`src/rtl/prim_onehot_rr_arb.sv`:
```
// prim_onehot_rr_arb: round-robin arbiter with a locked, registered one-hot
// grant, binary index and valid flag under a valid/ready handshake. A
// combinational consistency check on the registered outputs feeds a sticky
// integrity error for alert generation.
module prim_onehot_rr_arb #(
  parameter  int N    = 8,
  localparam int IdxW = $clog2(N)
) (
  input  logic            clk_i,
  input  logic            rst_i,
  input  logic [N-1:0]    req_i,
  input  logic            ready_i,
  output logic            valid_o,
  output logic [N-1:0]    gnt_o,
  output logic [IdxW-1:0] idx_o,
  output logic            err_o
);

  // Sparse encoding: the two legal codes are three bit-flips apart.
  typedef enum logic [2:0] {
    IDLE = 3'b101,
    HOLD = 3'b010
  } state_e;

  state_e          state_q;
  state_e          state_nxt_s;
  logic [N-1:0]    gnt_q;
  logic [N-1:0]    gnt_nxt_s;
  logic [IdxW-1:0] idx_q;
  logic [IdxW-1:0] idx_nxt_s;
  logic            valid_q;
  logic            valid_nxt_s;
  logic [IdxW-1:0] ptr_q;
  logic [IdxW-1:0] ptr_nxt_s;
  logic            err_q;

  logic            accept_s;
  logic [IdxW-1:0] ptr_inc_s;
  logic [IdxW-1:0] arb_base_s;
  logic [IdxW-1:0] pos_s;
  logic            win_found_s;
  logic [IdxW-1:0] win_idx_s;
  logic [N-1:0]    gnt_win_s;
  logic            state_bad_s;
  logic            check_fail_s;

  // Increment modulo N; anything at or beyond N-1 wraps to 0 so the pointer
  // never reaches the unused codes when N is not a power of two.
  function automatic logic [IdxW-1:0] wrap_inc(input logic [IdxW-1:0] idx);
    logic [IdxW-1:0] res;
    if (32'(idx) >= N - 1) begin
      res = '0;
    end else begin
      res = idx + IdxW'(1);
    end
    return res;
  endfunction

  // True when more than one bit of the vector is set.
  function automatic logic multi_hot(input logic [N-1:0] vec);
    return |(vec & (vec - N'(1)));
  endfunction

  assign accept_s   = valid_q & ready_i;
  assign ptr_inc_s  = wrap_inc(idx_q);
  // On a handshake the search already starts from the updated pointer.
  assign arb_base_s = (state_q == HOLD && accept_s) ? ptr_inc_s : ptr_q;

  // Round-robin search: first request at or above the base, wrapping at N.
  always_comb begin
    win_found_s = 1'b0;
    win_idx_s   = '0;
    pos_s       = arb_base_s;
    for (int k = 0; k < N; k++) begin
      if (!win_found_s && req_i[pos_s]) begin
        win_found_s = 1'b1;
        win_idx_s   = pos_s;
      end else begin
        win_found_s = win_found_s;
      end
      pos_s = wrap_inc(pos_s);
    end
  end

  // One-hot decode of the winning index.
  always_comb begin
    gnt_win_s            = '0;
    gnt_win_s[win_idx_s] = 1'b1;
  end

  // Next-state and next-grant logic; the grant is held until accepted.
  always_comb begin
    state_nxt_s = state_q;
    gnt_nxt_s   = gnt_q;
    idx_nxt_s   = idx_q;
    valid_nxt_s = valid_q;
    ptr_nxt_s   = ptr_q;
    case (state_q)
      IDLE: begin
        if (win_found_s) begin
          gnt_nxt_s   = gnt_win_s;
          idx_nxt_s   = win_idx_s;
          valid_nxt_s = 1'b1;
          state_nxt_s = HOLD;
        end else begin
          state_nxt_s = IDLE;
        end
      end
      HOLD: begin
        if (accept_s) begin
          ptr_nxt_s = ptr_inc_s;
          if (win_found_s) begin
            gnt_nxt_s   = gnt_win_s;
            idx_nxt_s   = win_idx_s;
            valid_nxt_s = 1'b1;
            state_nxt_s = HOLD;
          end else begin
            gnt_nxt_s   = '0;
            valid_nxt_s = 1'b0;
            state_nxt_s = IDLE;
          end
        end else begin
          state_nxt_s = HOLD;
        end
      end
      default: begin
        gnt_nxt_s   = '0;
        valid_nxt_s = 1'b0;
        state_nxt_s = IDLE;
      end
    endcase
  end

  // State must agree with the valid flag; an illegal code is always an error.
  always_comb begin
    state_bad_s = 1'b0;
    case (state_q)
      IDLE:    state_bad_s = valid_q;
      HOLD:    state_bad_s = ~valid_q;
      default: state_bad_s = 1'b1;
    endcase
  end

  // Cross-check grant vector, index, valid flag and state every cycle.
  always_comb begin
    check_fail_s = multi_hot(gnt_q)
                 | (valid_q != (|gnt_q))
                 | (valid_q & ~gnt_q[idx_q])
                 | (32'(idx_q) >= N)
                 | state_bad_s;
  end

  // Arbiter registers and the sticky error flag.
  always_ff @(posedge clk_i or posedge rst_i) begin
    if (rst_i) begin
      state_q <= IDLE;
      gnt_q   <= '0;
      idx_q   <= '0;
      valid_q <= 1'b0;
      ptr_q   <= '0;
      err_q   <= 1'b0;
    end else begin
      state_q <= state_nxt_s;
      gnt_q   <= gnt_nxt_s;
      idx_q   <= idx_nxt_s;
      valid_q <= valid_nxt_s;
      ptr_q   <= ptr_nxt_s;
      err_q   <= err_q | check_fail_s;
    end
  end

  assign valid_o = valid_q;
  assign gnt_o   = gnt_q;
  assign idx_o   = idx_q;
  // Same-cycle error visibility, held afterwards by err_q.
  assign err_o   = check_fail_s | err_q;

endmodule

```
`config.mk`:
```
export PLATFORM = ihp-sg13g2
export DESIGN_NAME = prim_onehot_rr_arb
export DESIGN_NICKNAME = d
export VERILOG_FILES = /design/src/rtl/prim_onehot_rr_arb.sv
export SDC_FILE = /design/constraint.sdc
export NUM_CORES = 1
export LEC_CHECK = 0
export ABC_AREA = 1
export BUFFER_PORTS_ARGS = -buffer_cell sg13g2_buf_4
export CAP_MARGIN = 15
export CORE_UTILIZATION = 50
export CTS_CLUSTER_DIAMETER = 80
export DETAILED_ROUTE_END_ITERATION = 12
export GPL_ROUTABILITY_DRIVEN = 1
export PLACE_DENSITY = 0.8
export SYNTH_ARGS = -nofsm -noshare
export SYNTH_HDL_FRONTEND = slang
export SYNTH_SLANG_ARGS = --single-unit
```
`constraint.sdc`:
```
create_clock -name clk_i -period 2.9 [get_ports clk_i]
set_input_delay 0.29 -clock clk_i [delete_from_list [all_inputs] [get_ports clk_i]]
set_output_delay 0.29 -clock clk_i [all_outputs]
set_load 0.005 [all_outputs]
```
=== After elaboration in Yosys (flattened, before gate mapping) ===
Cells that the tools add are included.

* Add/sub/neg operators: 9
* Muxes and demuxes: 60
* $lt $le $gt $ge: 19
* Reductions and logical operators: 22
* Equal/unequal tests: 5
* Bitwise gates (word level): 9

{| class="wikitable"
|+ Operators by type and width
! cell !! number
|-
| $mux W3 || 21
|-
| $lt A3 B4 Y1 const B || 10
|-
| $bmux W1 S3 || 9
|-
| $add A3 B1 Y3 const B || 8
|-
| $ge A3 B3 Y1 const B || 8
|-
| $mux W8 || 3
|-
| $mux W1 || 21
|-
| $pmux W8 S2 || 1
|-
| $reduce_or A8 Y1 || 2
|-
| $pmux W3 S2 || 2
|-
| $logic_and A1 B1 Y1 || 9
|-
| $and A8 B8 Y8 || 1
|-
| $sub A8 B1 Y8 const B || 1
|-
| $logic_not A1 Y1 || 7
|-
| $reduce_and A2 Y1 || 3
|-
| $ne A2 B2 Y1 const B || 2
|-
| $or A1 B1 Y1 || 4
|-
| $pmux W1 S2 || 2
|-
| $demux W1 S3 || 1
|-
| $eq A3 B2 Y1 const B || 1
|-
| $eq A3 B3 Y1 const B || 1
|-
| $ge A3 B1 Y1 const B || 1
|-
| $and A1 B1 Y1 || 2
|-
| $not A1 Y1 || 2
|-
| 2 further kinds || 2
|}

* Bits of input ports: 11
* Word-level logic and storage cells: 130
* Output and inout port bits: 13
* Register bits: 19

=== Longest topological paths before layout ===
Gate-level depths: netlist of run 1.

* Depth in word-level cells: 34
* Gate-level depth with buffers: 21

=== Worst setup path after synthesis of run 1 ===
No wires, ideal clock.

* Path type: input-to-reg
* Start: input ready_i
* End: register gnt_q[3] (netlist: gnt_o[3])
* Path slack: 1.108 ns
* Data required time: 2.783 ns
* Stages: 21
* Data arrival time: 1.674 ns
* Cells stage by stage: nand2_2 > nor2_2 > nor2_1 > nor2_2 > buf_8 > nand2_1 > nand2_1 > nand2_1 > nand2_1 > nor2b_2 > nor2_2 > nand3_1 > a21oi_2 > nand4_1 > nand2_1 > nand2_1 > nand2_2 > nor2_2 > nor2b_1 > nand2_1 > nand2_1

* Cells in the longest elaborated chain, start to end: 34

{| class="wikitable"
|+ Ends and longest elaborated chain
! item !! line !! text
|-
| start: declaration || 12 || <nowiki>input logic ready_i,</nowiki>
|-
| $and A1 B1 Y1 (*) || 64 || <nowiki>assign accept_s = valid_q & ready_i;</nowiki>
|-
| branches (longest 33 deep; another with $add A3 B1 Y3) || -- ||
|-
| end signal: assignment || 164 || <nowiki>gnt_q <= gnt_nxt_s;</nowiki>
|-
| end: declaration || 27 || <nowiki>logic [N-1:0] gnt_q;</nowiki>
|}

Every way passes the cells marked *. The select of a mux whose other input is x is not followed.
A chain may end at the register's enable or synchronous reset.

=== Final worst setup path of run 1 ===
* Start: register valid_q (netlist: valid_o)
* End: register gnt_q[5] (netlist: gnt_o[5])

* Cells in the longest elaborated chain, start to end: 34

{| class="wikitable"
|+ Ends and longest elaborated chain
! item !! line !! text
|-
| start: declaration || 31 || <nowiki>logic valid_q;</nowiki>
|-
| start signal: assignment || 166 || <nowiki>valid_q <= valid_nxt_s;</nowiki>
|-
| $and A1 B1 Y1 (*) || 64 ||
|-
| branches (longest 33 deep; another with $add A3 B1 Y3) || -- ||
|}

Marks and branches as above.

==> results of run 1 <==
==> worst max-delay path by stage <==
stage	cells past startpoint	endpoint	slack [ps]	from
detailed placement	21	gnt_o[5]	540	ready_i
finish	19	gnt_o[5]	580	valid_o
global placement	19	gnt_o[0]	580	ready_i
CTS	20	gnt_o[5]	600	valid_o
global route	19	gnt_o[0]	320	valid_o
floorplan	21	gnt_o[3]	1110	ready_i
==> worst max-delay path: cells and delay by family (launching register included) <==
| kind | cells | cell delay [ps] |
|---|---|---|
| AO/OA/AOI/OAI | 1 | 120 |
| buffers and inverters | 1 | 200 |
| flip-flops | 1 | 260 |
| AND/OR/NAND/NOR | 17 | 1630 |
==> sequential cells by signal, summed over array words and instances (netlist names) <==
name     count
ptr_q        3
err_q        1
idx_o        3
state_q      2
valid_o      1
gnt_o        8
==> layout by cell type (no fill, tap or decap) <==
master    Yosys  layout
nand3_1      28      28
buf_4         1      28
o21ai_1       7       7
inv_1        26      28
nand2b_2      1       1
or2_1         1       1
nor3_1        6       6
a221oi_1      1       1
xnor2_1       6       6
nand2b_1     10      10
nand2_1      86      86
xor2_1        2       2
a21oi_2       2       2
a21oi_1      13      13
dfrbpq_1     18      18
nand4_1       4       4
nor3_2        2       2
nor2b_2       2       2
buf_1         0       9
nor2_2        6       6
nand3b_1      2       2
a21o_1        1       1
nor2b_1       3       3
nor2_1       28      28
nand2_2      12      12
==> stage by stage <==
stage	worst slack [ps]	instances	area [um2]	hold slack (ps)	utilization
2_1_floorplan	1110	271	3050	290	-
3_5_place_dp	540	299	3380	324	0.574
4_1_cts	596	306	3460	335	0.589
6_report	576	306	3460	336	0.589
5_1_grt	316	306	3460	353	0.589
3_3_place_gp	577	299	3380	310	0.574
==> metal layers <==
layer,wire length [um],GRT usage,vias to the layer above
Metal1,-,-,948
Metal2,3180,0.170,757
Metal3,2510,0.102,23
Metal4,112,0,0
Metal5,0,0,-
==> cells by family after synthesis <==
group | share of synthesized area
simple gates | 0.525
buf+inv | 0.0696
compound gates | 0.0780
flops | 0.289
xor+xnor | 0.0381
==> final cells by class <==
type	instances	area, um2
sequential	18	882
timing repair buffer	32	399
clock buffer	5	72.6
clock inverter	2	10.9
multi-input combinational	223	1950
inverter	26	142
fill	380	2420
==> summary.txt, run 1 <==
Critical path
  • Critical path's largest stage delay: about 260 ps
  • Startpoint types: flop
  • CP max stage cell: dfrbpq_1
  • Worst reg2reg path depth: 19
  • CP Max Fanout: 8
  • Setup slack, reg-to-reg: just under 600 ps
  • RR Startpoint: valid_o
  • R2R Path End: gnt_o[5]
  • Cell mode on critical path: nand2_1
  • Kind of critical path: reg2reg
  • CP Capture Type: flop
  • Crit path cell chain: nand2_2 -> nor2_2 -> nor2_1 -> nor2_2 -> buf_1 -> nand2_1 -> nand2_2 -> nand2_1 -> nand2_1 -> nor2b_2 -> nor2_2 -> nand3_1 -> a21oi_2 -> nand4_1 -> nand2_1 -> nor2_1 -> nor3_2 -> nand2_1 -> nand2_1
  • CP required: just under 3000 ps
  • Arr. time, crit path: 2390 ps

Die
  • I/O Pins: 24
  • Die W: between 100 and 150 um
  • Die area: ~13000 um2
  • Rows: 20
  • # Taps: 0
  • Area of the core: roughly 5900 um2
  • Die Ht: about 110 um
  • Starting Density: 0.519

Logic synthesis
  • Synthesized area per cell: around 11 um2
  • Area leader, netlist: dfrbpq_1
  • Flops & latches, synth: 18
  • Top-count cell post-synth: nand2_1
  • Post-Synthesis Cells: roughly 270
  • Syn. warnings: 1
  • Post-synth top cells: nand2_1 (86), nand3_1 (28), nor2_1 (28)
  • Area contributors post-synth: dfrbpq_1 (29%), nand2_1 (20%), nand3_1 (8.3%)
  • Yosys top cell area share: 0.289
  • Netlist Area Pre-Place: 3050 um2
  • Syn nets: about 280
  • Distinct cell type count after synthesis: 26
  • Post-synthesis sequential area ratio: 0.289
  • Most used flip-flop cell after synthesis: dfrbpq_1

Global routing
  • Grt total ovfl: 0
  • GRT Overall Usage: 0.0661
  • Antenna violations before repair: 0
  • First-pass GRT wire length: approximately 9600 um
  • Number of global-route vias before repair: 1715
  • Pin count of the biggest net entering global routing: 9

Drt
  • 1st-iter DRT viols: slightly below 70
  • Final ANT Viol Nets: 0
  • DR vias: between 1.5k and 2k
  • # DRC: 0
  • Vias per inst: 5.65
  • Drt first pass iters: 4
  • Avg WL per Cell: around 19 um
  • Post-Route WL: between 5000 and 6000 um

Clock network
  • Setup bufs post-CTS: 0
  • Clock tree sinks: 18
  • Post-CTS Resized: 0
  • CTS Buffer Depth: 2
  • Hold-fix buffers at CTS: 0
  • Root Driver: buf_4
  • Clk Latency, worst-skew pair: around 180 ps
  • Reg clk slew, reported paths: 40 ps
  • CTS tree: done
  • H-tree Lvls: 2
  • CTS buffer count: 5

STA
  • Clock period minus worst slack: between 2000 and 2500 ps
  • Worst slew pin tran: ~230 ps
  • Max-slew headroom: 0.907
  • Achievable clock frequency: ~430 MHz
  • Final setup violation count: 0
  • Period utilization: 0.801
  • RSZ-0062 raised after global routing: false
  • Pins over their fanout limit: 0
  • Max Slew Vio Count: 0
  • Setup TNS: 0 ps
  • Fin. Hold Viols: 0
  • Final Skew: around 5.4 ps

Placed design
  • GP Congestion: 0.476
  • Post-detailed-placement half-perimeter wirelength: around 4800 um
  • Port Buffers: 23

Cells and area
  • Area grow syn2layout: 13.5%
  • Diodes inserted: 0
  • Share of cells above drive strength 1: 0.173
  • Nets: 317

Min path
  • Hold Path Cell Cnt: 2
  • Min-Delay Endpoint: gnt_o[5]
  • Worst Hold Launch: gnt_o[5]
  • HP Class: reg2reg

Run
  • Max Cap Violations: 0

Outcome
  • Status: finished, final reports clean
Power of run 1 is not shown: default switching activity piles up to over one toggle a cycle in this logic, so the estimate is an artifact.
==> inputs of run 2 (changes only) <==
- ABC_AREA: 1 -> 0
- PLACE_DENSITY: 0.8 -> 0.82
- clock period: 2.9 -> 2.1 ns (I/O delays scaled with it)
==> run 2 against run 1 <==
Net effect:
- the run now ends with negative setup slack unresolved
- worst hold slack got worse by 18 ps
- cell area up 28%
- clock skew fell by 3.5 ps
- sequential share of layout area decreased by 5.5 points
- critical path type unchanged
- via count grew 23%
- synthesized cell count is 12% lower
- setup slack got worse by 650 ps
==> summary.txt, run 2 <==
STA
  • Fin. Hold Viols: 0 (unchanged)
  • Clock period minus worst slack: 2180 ps (was 2320 ps)
  • Final worst slack: -78.0 ps (was 576 ps)
  • Max-slew headroom: 0.906 (was 0.907)
  • Final setup violation count: 8 (was 0)
  • Pins over their fanout limit: 0 (unchanged)
  • Worst slew pin tran: 236 ps (was 233 ps)
  • RSZ-0062 raised after global routing: true (was false)
  • Achievable clock frequency: 459 MHz (was 430 MHz)
  • Period utilization: 1.04 (was 0.801)
  • Max Slew Vio Count: 0 (unchanged)
  • Final Skew: 1.87 ps (was 5.37 ps)

Clock network
  • Hold-fix buffers at CTS: 0 (unchanged)
  • CTS buffer count: 5 (unchanged)
  • Root Driver: buf_4 (unchanged)
  • Reg clk slew, reported paths: 40 ps (about the same)
  • CTS tree: done (unchanged)
  • Clock tree sinks: 18 (unchanged)
  • H-tree Lvls: 2 (unchanged)
  • Clk Latency, worst-skew pair: 190 ps (was 180 ps)
  • CTS Buffer Depth: 2 (unchanged)

Drt
  • Wire length on Metal2: 4060 um (was 3180 um)
  • 1st-iter DRT viols: 179 (was 69)
  • Post-Route WL: 7770 um (was 5800 um)
  • Final ANT Viol Nets: 0 (unchanged)
  • Drt first pass iters: 4 (unchanged)
  • DR vias: 2132 (was 1728)
  • # DRC: 0 (unchanged)
  • Avg WL per Cell: 23.6 um (was 18.9 um)
  • Metal4 wire len: 491 um (was 112 um)
  • DR WL Metal3: 3200 um (was 2510 um)
  • Vias per inst: 6.48 (was 5.65)

Cells and area
  • Layout Cells excl Fill: 329 (was 306)
  • Most common cell after layout, fill and taps aside: buf_1 (was nand2_1)
  • Post-route cell area: 4420 um2 (was 3460 um2)
  • Max reg flops: 8 (unchanged)
  • Area grow syn2layout: 25.2% (was 13.5%)
  • Share of cells above drive strength 1: 0.167 (was 0.173)
  • Most frequent cells in the layout: buf_1 (59), buf_4 (29), nand2_1 (26) (was nand2_1 (86), inv_1 (28), nor2_1 (28), nand3_1 (28), buf_4 (28))
  • Nets: 340 (was 317)
  • Util after Layout: 0.667 (was 0.589)
  • Diodes inserted: 0 (unchanged)

Global routing
  • First-pass GRT wire length: 12500 um (was 9630 um)
  • Number of global-route vias before repair: 2057 (was 1715)
  • GRT Overall Usage: 0.0769 (was 0.0661)
  • Antenna violations before repair: 0 (unchanged)
  • Grt total ovfl: 0 (unchanged)
  • Pin count of the biggest net entering global routing: 9 (unchanged)

Logic synthesis
  • XOR/XNOR Fraction of Synth Area: 0.0329 (was 0.0381)
  • Area contributors post-synth: dfrbpq_1 (25%), mux4_1 (13%), mux2_1 (9.3%) (was dfrbpq_1 (29%), nand2_1 (20%), nand3_1 (8.3%))
  • Distinct cell type count after synthesis: 37 (was 26)
  • Post-synthesis simple-gate area fraction: 0.233 (was 0.525)
  • Top-count cell post-synth: nand2_1 (unchanged)
  • Flops & latches, synth: 18 (unchanged)
  • Most used flip-flop cell after synthesis: dfrbpq_1 (unchanged)
  • Syn nets: 249 (was 282)
  • Netlist Area Pre-Place: 3530 um2 (was 3050 um2)
  • Compound-Gate Fraction of Synth Area: 0.178 (was 0.0780)
  • Syn. warnings: 1 (unchanged)
  • Yosys top cell area share: 0.250 (was 0.289)
  • Mux cell area share after synthesis: 0.233 (was 0)
  • Post-synthesis sequential area ratio: 0.250 (was 0.289)
  • Area leader, netlist: dfrbpq_1 (unchanged)
  • Post-Synthesis Cells: 238 (was 271)
  • Main combinational cell family by area after synthesis: multiplexers (was simple AND/OR/NAND/NOR gates)
  • Post-synth top cells: nand2_1 (27), o21ai_1 (22), dfrbpq_1 (18), mux2_1 (18), nor2_1 (18) (was nand2_1 (86), nand3_1 (28), nor2_1 (28))
  • Synthesized area per cell: 14.8 um2 (was 11.2 um2)

Die
  • Starting Density: 0.533 (was 0.519)
  • Area of the core: 6630 um2 (was 5880 um2)
  • # Taps: 0 (unchanged)
  • I/O Pins: 24 (unchanged)
  • Rows: 21 (was 20)
  • Die Ht: 119 um (was 113 um)
  • Die W: 119 um (was 113 um)
  • Die area: 14200 um2 (was 12800 um2)

Critical path
  • Startpoint types: flop (unchanged)
  • CP top delay family: compound AO/OA/AOI/OAI gates (was simple AND/OR/NAND/NOR gates)
  • Arr. time, crit path: 2240 ps (was 2390 ps)
  • CP Max Fanout: 8 (unchanged)
  • CP Capture Type: flop (unchanged)
  • Critical path's largest stage delay: 270 ps (was 260 ps)
  • Crit path cell chain: nand4_1 -> mux2_1 -> buf_8 -> buf_1 -> mux2_2 -> a22oi_1 -> a221oi_1 -> a221oi_1 -> and2_1 -> a21o_2 -> buf_1 -> nand3_1 -> o21ai_1 (was nand2_2 -> nor2_2 -> nor2_1 -> nor2_2 -> buf_1 -> nand2_1 -> nand2_2 -> nand2_1 -> nand2_1 -> nor2b_2 -> nor2_2 -> nand3_1 -> a21oi_2 -> nand4_1 -> nand2_1 -> nor2_1 -> nor3_2 -> nand2_1 -> nand2_1)
  • CP required: 2160 ps (was 2970 ps)
  • Kind of critical path: reg2reg (unchanged)
  • CP bufs+invs: 3 (was 1)
  • CP max stage cell: a221oi_1 (was dfrbpq_1)

Outcome
  • Status: complete, but fails checks (was finished, final reports clean)
  • Violated checks: negative setup slack

Run
  • Max Cap Violations: 0 (unchanged)

Placed design
  • Post-detailed-placement half-perimeter wirelength: 6320 um (was 4840 um)
  • Placed cells: 308 (was 299)
  • DP Area: 4200 um2 (was 3380 um2)
  • GP Congestion: 0.521 (was 0.476)
  • Port Buffers: 23 (unchanged)

Pwr
  • Peak VDD IR: between 8 and 9 mV
  • Power per standard cell area: approximately 730 nW/um2
  • Static Leakage: approximately 160 nW

Min path
  • HP Class: reg2reg (unchanged)
## run 2: changes by cell type after synthesis, sizes merged, moves of 9 or more
cell | before | now
mux2 | 0 | 20
mux4 | 0 | 12
nand2 | 98 | 27
inv | 26 | 15
nor2 | 34 | 18
o21ai | 7 | 22
nand3 | 28 | 13
a21o | 1 | 10
## run 2: cell families after synthesis
family	after synthesis
and+or+nand+nor	96
AOI/OAI and AO/OA	58
muxes	32
buffers and inverters	26
DFF	18
xor gates and xnor gates	8
## run 2: final timing paths
path | startpoint | endpoint | slack [ps] | depth (start not counted)
max in group asynchronous | rst_i | gnt_o[0] | 1460 | 3
setup reg to reg | state_q[1] | gnt_o[0] | -80 | 13
hold / removal | err_q | err_q | 320 | 2
min in group asynchronous | rst_i | ptr_q[0] | 350 | 2
setup / recovery | state_q[1] | gnt_o[0] | -80 | 13
hold reg to reg | err_q | err_q | 320 | 2
## run 2: repair_timing
action                     CTS  global route
gates resized for setup      3             8
setup buffers                3            12
pin swaps                    9            16
setup endpoints to repair    8            12
## run 2: final cells by class
class	count	area (um2)
multi-input cells	194	2410
fillers	356	2210
repair buffers	95	943
flip-flops and latches	18	885
inverters	15	102
clock buffers	5	72.6
clock inverters	2	10.9
## run 2: worst min-delay path, stage by stage (launching register included)
cell and delay, ps:
dfrbpq_1 170, nor3_1 40, nand3_1 40
## run 2: metrics by stage
step | hold slack [ps] | worst slack [ps] | setup TNS [ps] | total power [W]
after CTS | 323 | 1.90 | 0 | 0.00313
after global placement | 306 | -65.2 | -247 | 0.00287
after floorplan | 289 | 106 | 0 | 0.00229
after detailed placement | 306 | -107 | -566 | 0.00292
final | 318 | -78.0 | -273 | 0.00324
after global routing | 348 | -238 | -1800 | 0.00347
## run 2: power breakdown
group	switching (W)	internal [W]
combinational	0.00112	0.00121
sequential	0.0000922	0.000645
clock	0.0000842	0.0000903
total	0.00130	0.00194
## run 2: layer usage
metal / track usage / share of wire / up-vias
Metal3: 0.111 / 0.41 / 79
Metal4: 0.00470 / 0.063 / 2
Metal5: 0 / 0.0013 / -
Metal2: 0.204 / 0.52 / 976
Metal1: - / - / 1075
Note: power is estimated with default switching activity, not from simulation.
==> inputs of run 3 (changes only) <==
- MAX_ROUTING_LAYER: default -> Metal4
==> run 3 against run 2 <==
Net effect:
- cell area is the same
- global-route usage grew 3.0 points
- critical path depth is the same
- highest routed layer is now Metal4
- maximum frequency shrank 0.65%
- clock power is essentially flat
- power grew 0.27%
- routed wire length grew 0.51%
- sequential share of layout area is the same
- the run still ends with negative setup slack unresolved
- largest power group unchanged
- die area is the same
- via count is essentially flat
==> summary.txt, run 3 (synthesized netlist as in run 2, its figures left out) <==
Pwr
  • Sw frac: 0.402 (was 0.400)
  • Static Leakage: 163 nW (unchanged)
  • Clock network fraction of design power: 0.054 (about the same)
  • Combinational Power Share: 0.719 (about the same)
  • Seq pwr share: 0.227 (about the same)
  • Peak VDD IR: 8.19 mV (was 8.25 mV)
  • Power per standard cell area: 735 nW/um2 (was 733 nW/um2)
  • Net switching power: 0.00131 W (was 0.00130 W)
  • Tot Pwr: 0.00325 W (was 0.00324 W)
  • Internal power: 0.00194 W (about the same)

Die
  • Die Ht: 119 um (unchanged)
  • Die area: 14200 um2 (unchanged)
  • Area of the core: 6630 um2 (unchanged)
  • I/O Pins: 24 (unchanged)
  • Die W: 119 um (unchanged)
  • Starting Density: 0.533 (unchanged)
  • # Taps: 0 (unchanged)
  • Rows: 21 (unchanged)

Cells and area
  • Diodes inserted: 0 (unchanged)
  • Area of all sequential standard cells: 885 um2 (unchanged)
  • Max reg flops: 8 (unchanged)
  • Most common cell after layout, fill and taps aside: buf_1 (unchanged)
  • Share of cells above drive strength 1: 0.167 (unchanged)
  • Area grow syn2layout: 25.2% (unchanged)
  • Nets: 340 (unchanged)
  • Fillers: 356 (unchanged)
  • Multi-input gate area: 2410 um2 (unchanged)
  • Most frequent cells in the layout: buf_1 (59), buf_4 (29), nand2_1 (26) (unchanged)

STA
  • Pins over their fanout limit: 0 (unchanged)
  • Worst slew pin tran: 241 ps (was 236 ps)
  • Final setup violation count: 9 (was 8)
  • Final worst slack: -92.2 ps (was -78.0 ps)
  • Max Slew Vio Count: 0 (unchanged)
  • Fin. Hold Viols: 0 (unchanged)
  • Final Skew: 1.67 ps (was 1.87 ps)
  • Period utilization: 1.04 (about the same)
  • Setup TNS: -335 ps (was -273 ps)
  • Achievable clock frequency: 456 MHz (was 459 MHz)
  • Max-slew headroom: 0.904 (was 0.906)
  • RSZ-0062 raised after global routing: true (unchanged)
  • Clock period minus worst slack: 2190 ps (was 2180 ps)

Min path
  • Hold Path Cell Cnt: 2 (unchanged)
  • Min-Delay Endpoint: err_q (unchanged)
  • HP Class: reg2reg (unchanged)
  • Worst Hold Launch: err_q (unchanged)

Run
  • Max Cap Violations: 0 (unchanged)

Critical path
  • R2R Path End: gnt_o[0] (unchanged)
  • Worst reg2reg path depth: 13 (unchanged)
  • RR Startpoint: state_q[1] (unchanged)
  • CP required: 2160 ps (about the same)
  • Crit path from: state_q[1] (unchanged)
  • CP Max Fanout: 8 (unchanged)
  • Arr. time, crit path: 2250 ps (was 2240 ps)
  • CP Capture Type: flop (unchanged)
  • Setup slack, reg-to-reg: -90 ps (was -80 ps)
  • Kind of critical path: reg2reg (unchanged)
  • Startpoint types: flop (unchanged)

Drt
  • Vias per inst: 6.48 (about the same)
  • Avg WL per Cell: 23.7 um (was 23.6 um)
  • Metal4 wire len: 376 um (was 491 um)
  • 1st-iter DRT viols: 152 (was 179)
  • DR vias: 2131 (was 2132)
  • DR WL Metal3: 3210 um (was 3200 um)
  • Wire length on Metal2: 4220 um (was 4060 um)
  • Final ANT Viol Nets: 0 (unchanged)
  • Drt first pass iters: 4 (unchanged)
  • Post-Route WL: 7810 um (was 7770 um)
  • # DRC: 0 (unchanged)

Clock network
  • Root Driver: buf_4 (unchanged)
  • Clk Latency, worst-skew pair: 190 ps (about the same)
  • CTS tree: done (unchanged)
  • Hold-fix buffers at CTS: 0 (unchanged)
  • H-tree Lvls: 2 (unchanged)
  • Reg clk slew, reported paths: 40 ps (about the same)
  • Clock tree sinks: 18 (unchanged)
  • CTS buffer count: 5 (unchanged)
  • CTS Buffer Depth: 2 (unchanged)

Placed design
  • Worst slack at placement: -107 ps (unchanged)
  • Post-detailed-placement half-perimeter wirelength: 6320 um (unchanged)
  • GP Congestion: 0.646 (was 0.521)
  • Port Buffers: 23 (unchanged)

Global routing
  • Grt total ovfl: 0 (unchanged)
  • GRT Overall Usage: 0.107 (was 0.0769)
  • First-pass GRT wire length: 12500 um (about the same)
  • Number of global-route vias before repair: 2063 (was 2057)
  • Antenna violations before repair: 0 (unchanged)
  • Pin count of the biggest net entering global routing: 9 (unchanged)

Outcome
  • Violated checks: negative setup slack (unchanged)
  • Status: complete, but fails checks (unchanged)
-- run 3: cell counts in the layout (fill, tap and decap cells not counted) --
Identical to the previous run, type by type.
-- run 3: cell type report --
cell class,count,share of cell area
clock buffer,5,0.0164
clock inverter,2,0.00246
inverter,15,0.0230
multi-input combinational,194,0.545
sequential,18,0.200
timing repair buffer,95,0.213
-- run 3: worst max-delay path, stage by stage (launching register included) --
cell and delay, ps:
dfrbpq_2 190, nand4_1 160, mux2_1 190, buf_8 100
buf_1 80, mux2_2 200, a22oi_1 120, a221oi_1 140
a221oi_1 280, and2_1 150, a21o_2 130, buf_1 80
nand3_1 110, o21ai_1 120
-- run 3: what timing repair did --
| item | CTS | global route |
|---|---|---|
| gates resized for setup | 3 | 8 |
| pin swaps | 9 | 16 |
| setup buffers | 3 | 12 |
| endpoints found under the setup margin | 8 | 12 |
| gates cloned | 0 | 0 |
-- run 3: worst max-delay path by stage --
stage / cells after the start / slack, ps / to
5_1_grt: 13 / -240 / gnt_o[0]
3_3_place_gp: 13 / -70 / gnt_o[1]
2_1_floorplan: 13 / 110 / gnt_o[1]
6_report: 13 / -90 / gnt_o[0]
3_5_place_dp: 13 / -110 / gnt_o[1]
4_1_cts: 13 / 2 / gnt_o[6]
-- run 3: power by group through the flow --
| stage | Combinational, W | Sequential [W] | Clock (W) |
|---|---|---|---|
| 6_report | 0.00234 | 0.000737 | 0.000175 |
| 4_1_cts | 0.00222 | 0.000738 | 0.000178 |
| 3_5_place_dp | 0.00218 | 0.000743 | 0 |
| 5_1_grt | 0.00253 | 0.000753 | 0.000193 |
| 2_1_floorplan | 0.00157 | 0.000716 | 0 |
| 3_3_place_gp | 0.00213 | 0.000738 | 0 |
-- run 3: through the flow --
| stage | util | std cells | cell area (um2) | hold WS, ps |
|---|---|---|---|---|
| detailed placement | 0.634 | 308 | 4200 | 306 |
| CTS | 0.651 | 318 | 4320 | 323 |
| global route | 0.667 | 329 | 4420 | 348 |
| floorplan | - | 238 | 3530 | 289 |
| finish | 0.667 | 329 | 4420 | 319 |
| global placement | 0.634 | 308 | 4200 | 306 |
-- run 3: routing by layer --
layer	up-vias	GRT usage	part of all wire
Metal1	1076	-	-
Metal2	976	0.204	0.54
Metal3	79	0.111	0.41
Metal4	0	0.00470	0.048
Metal5	-	-	0
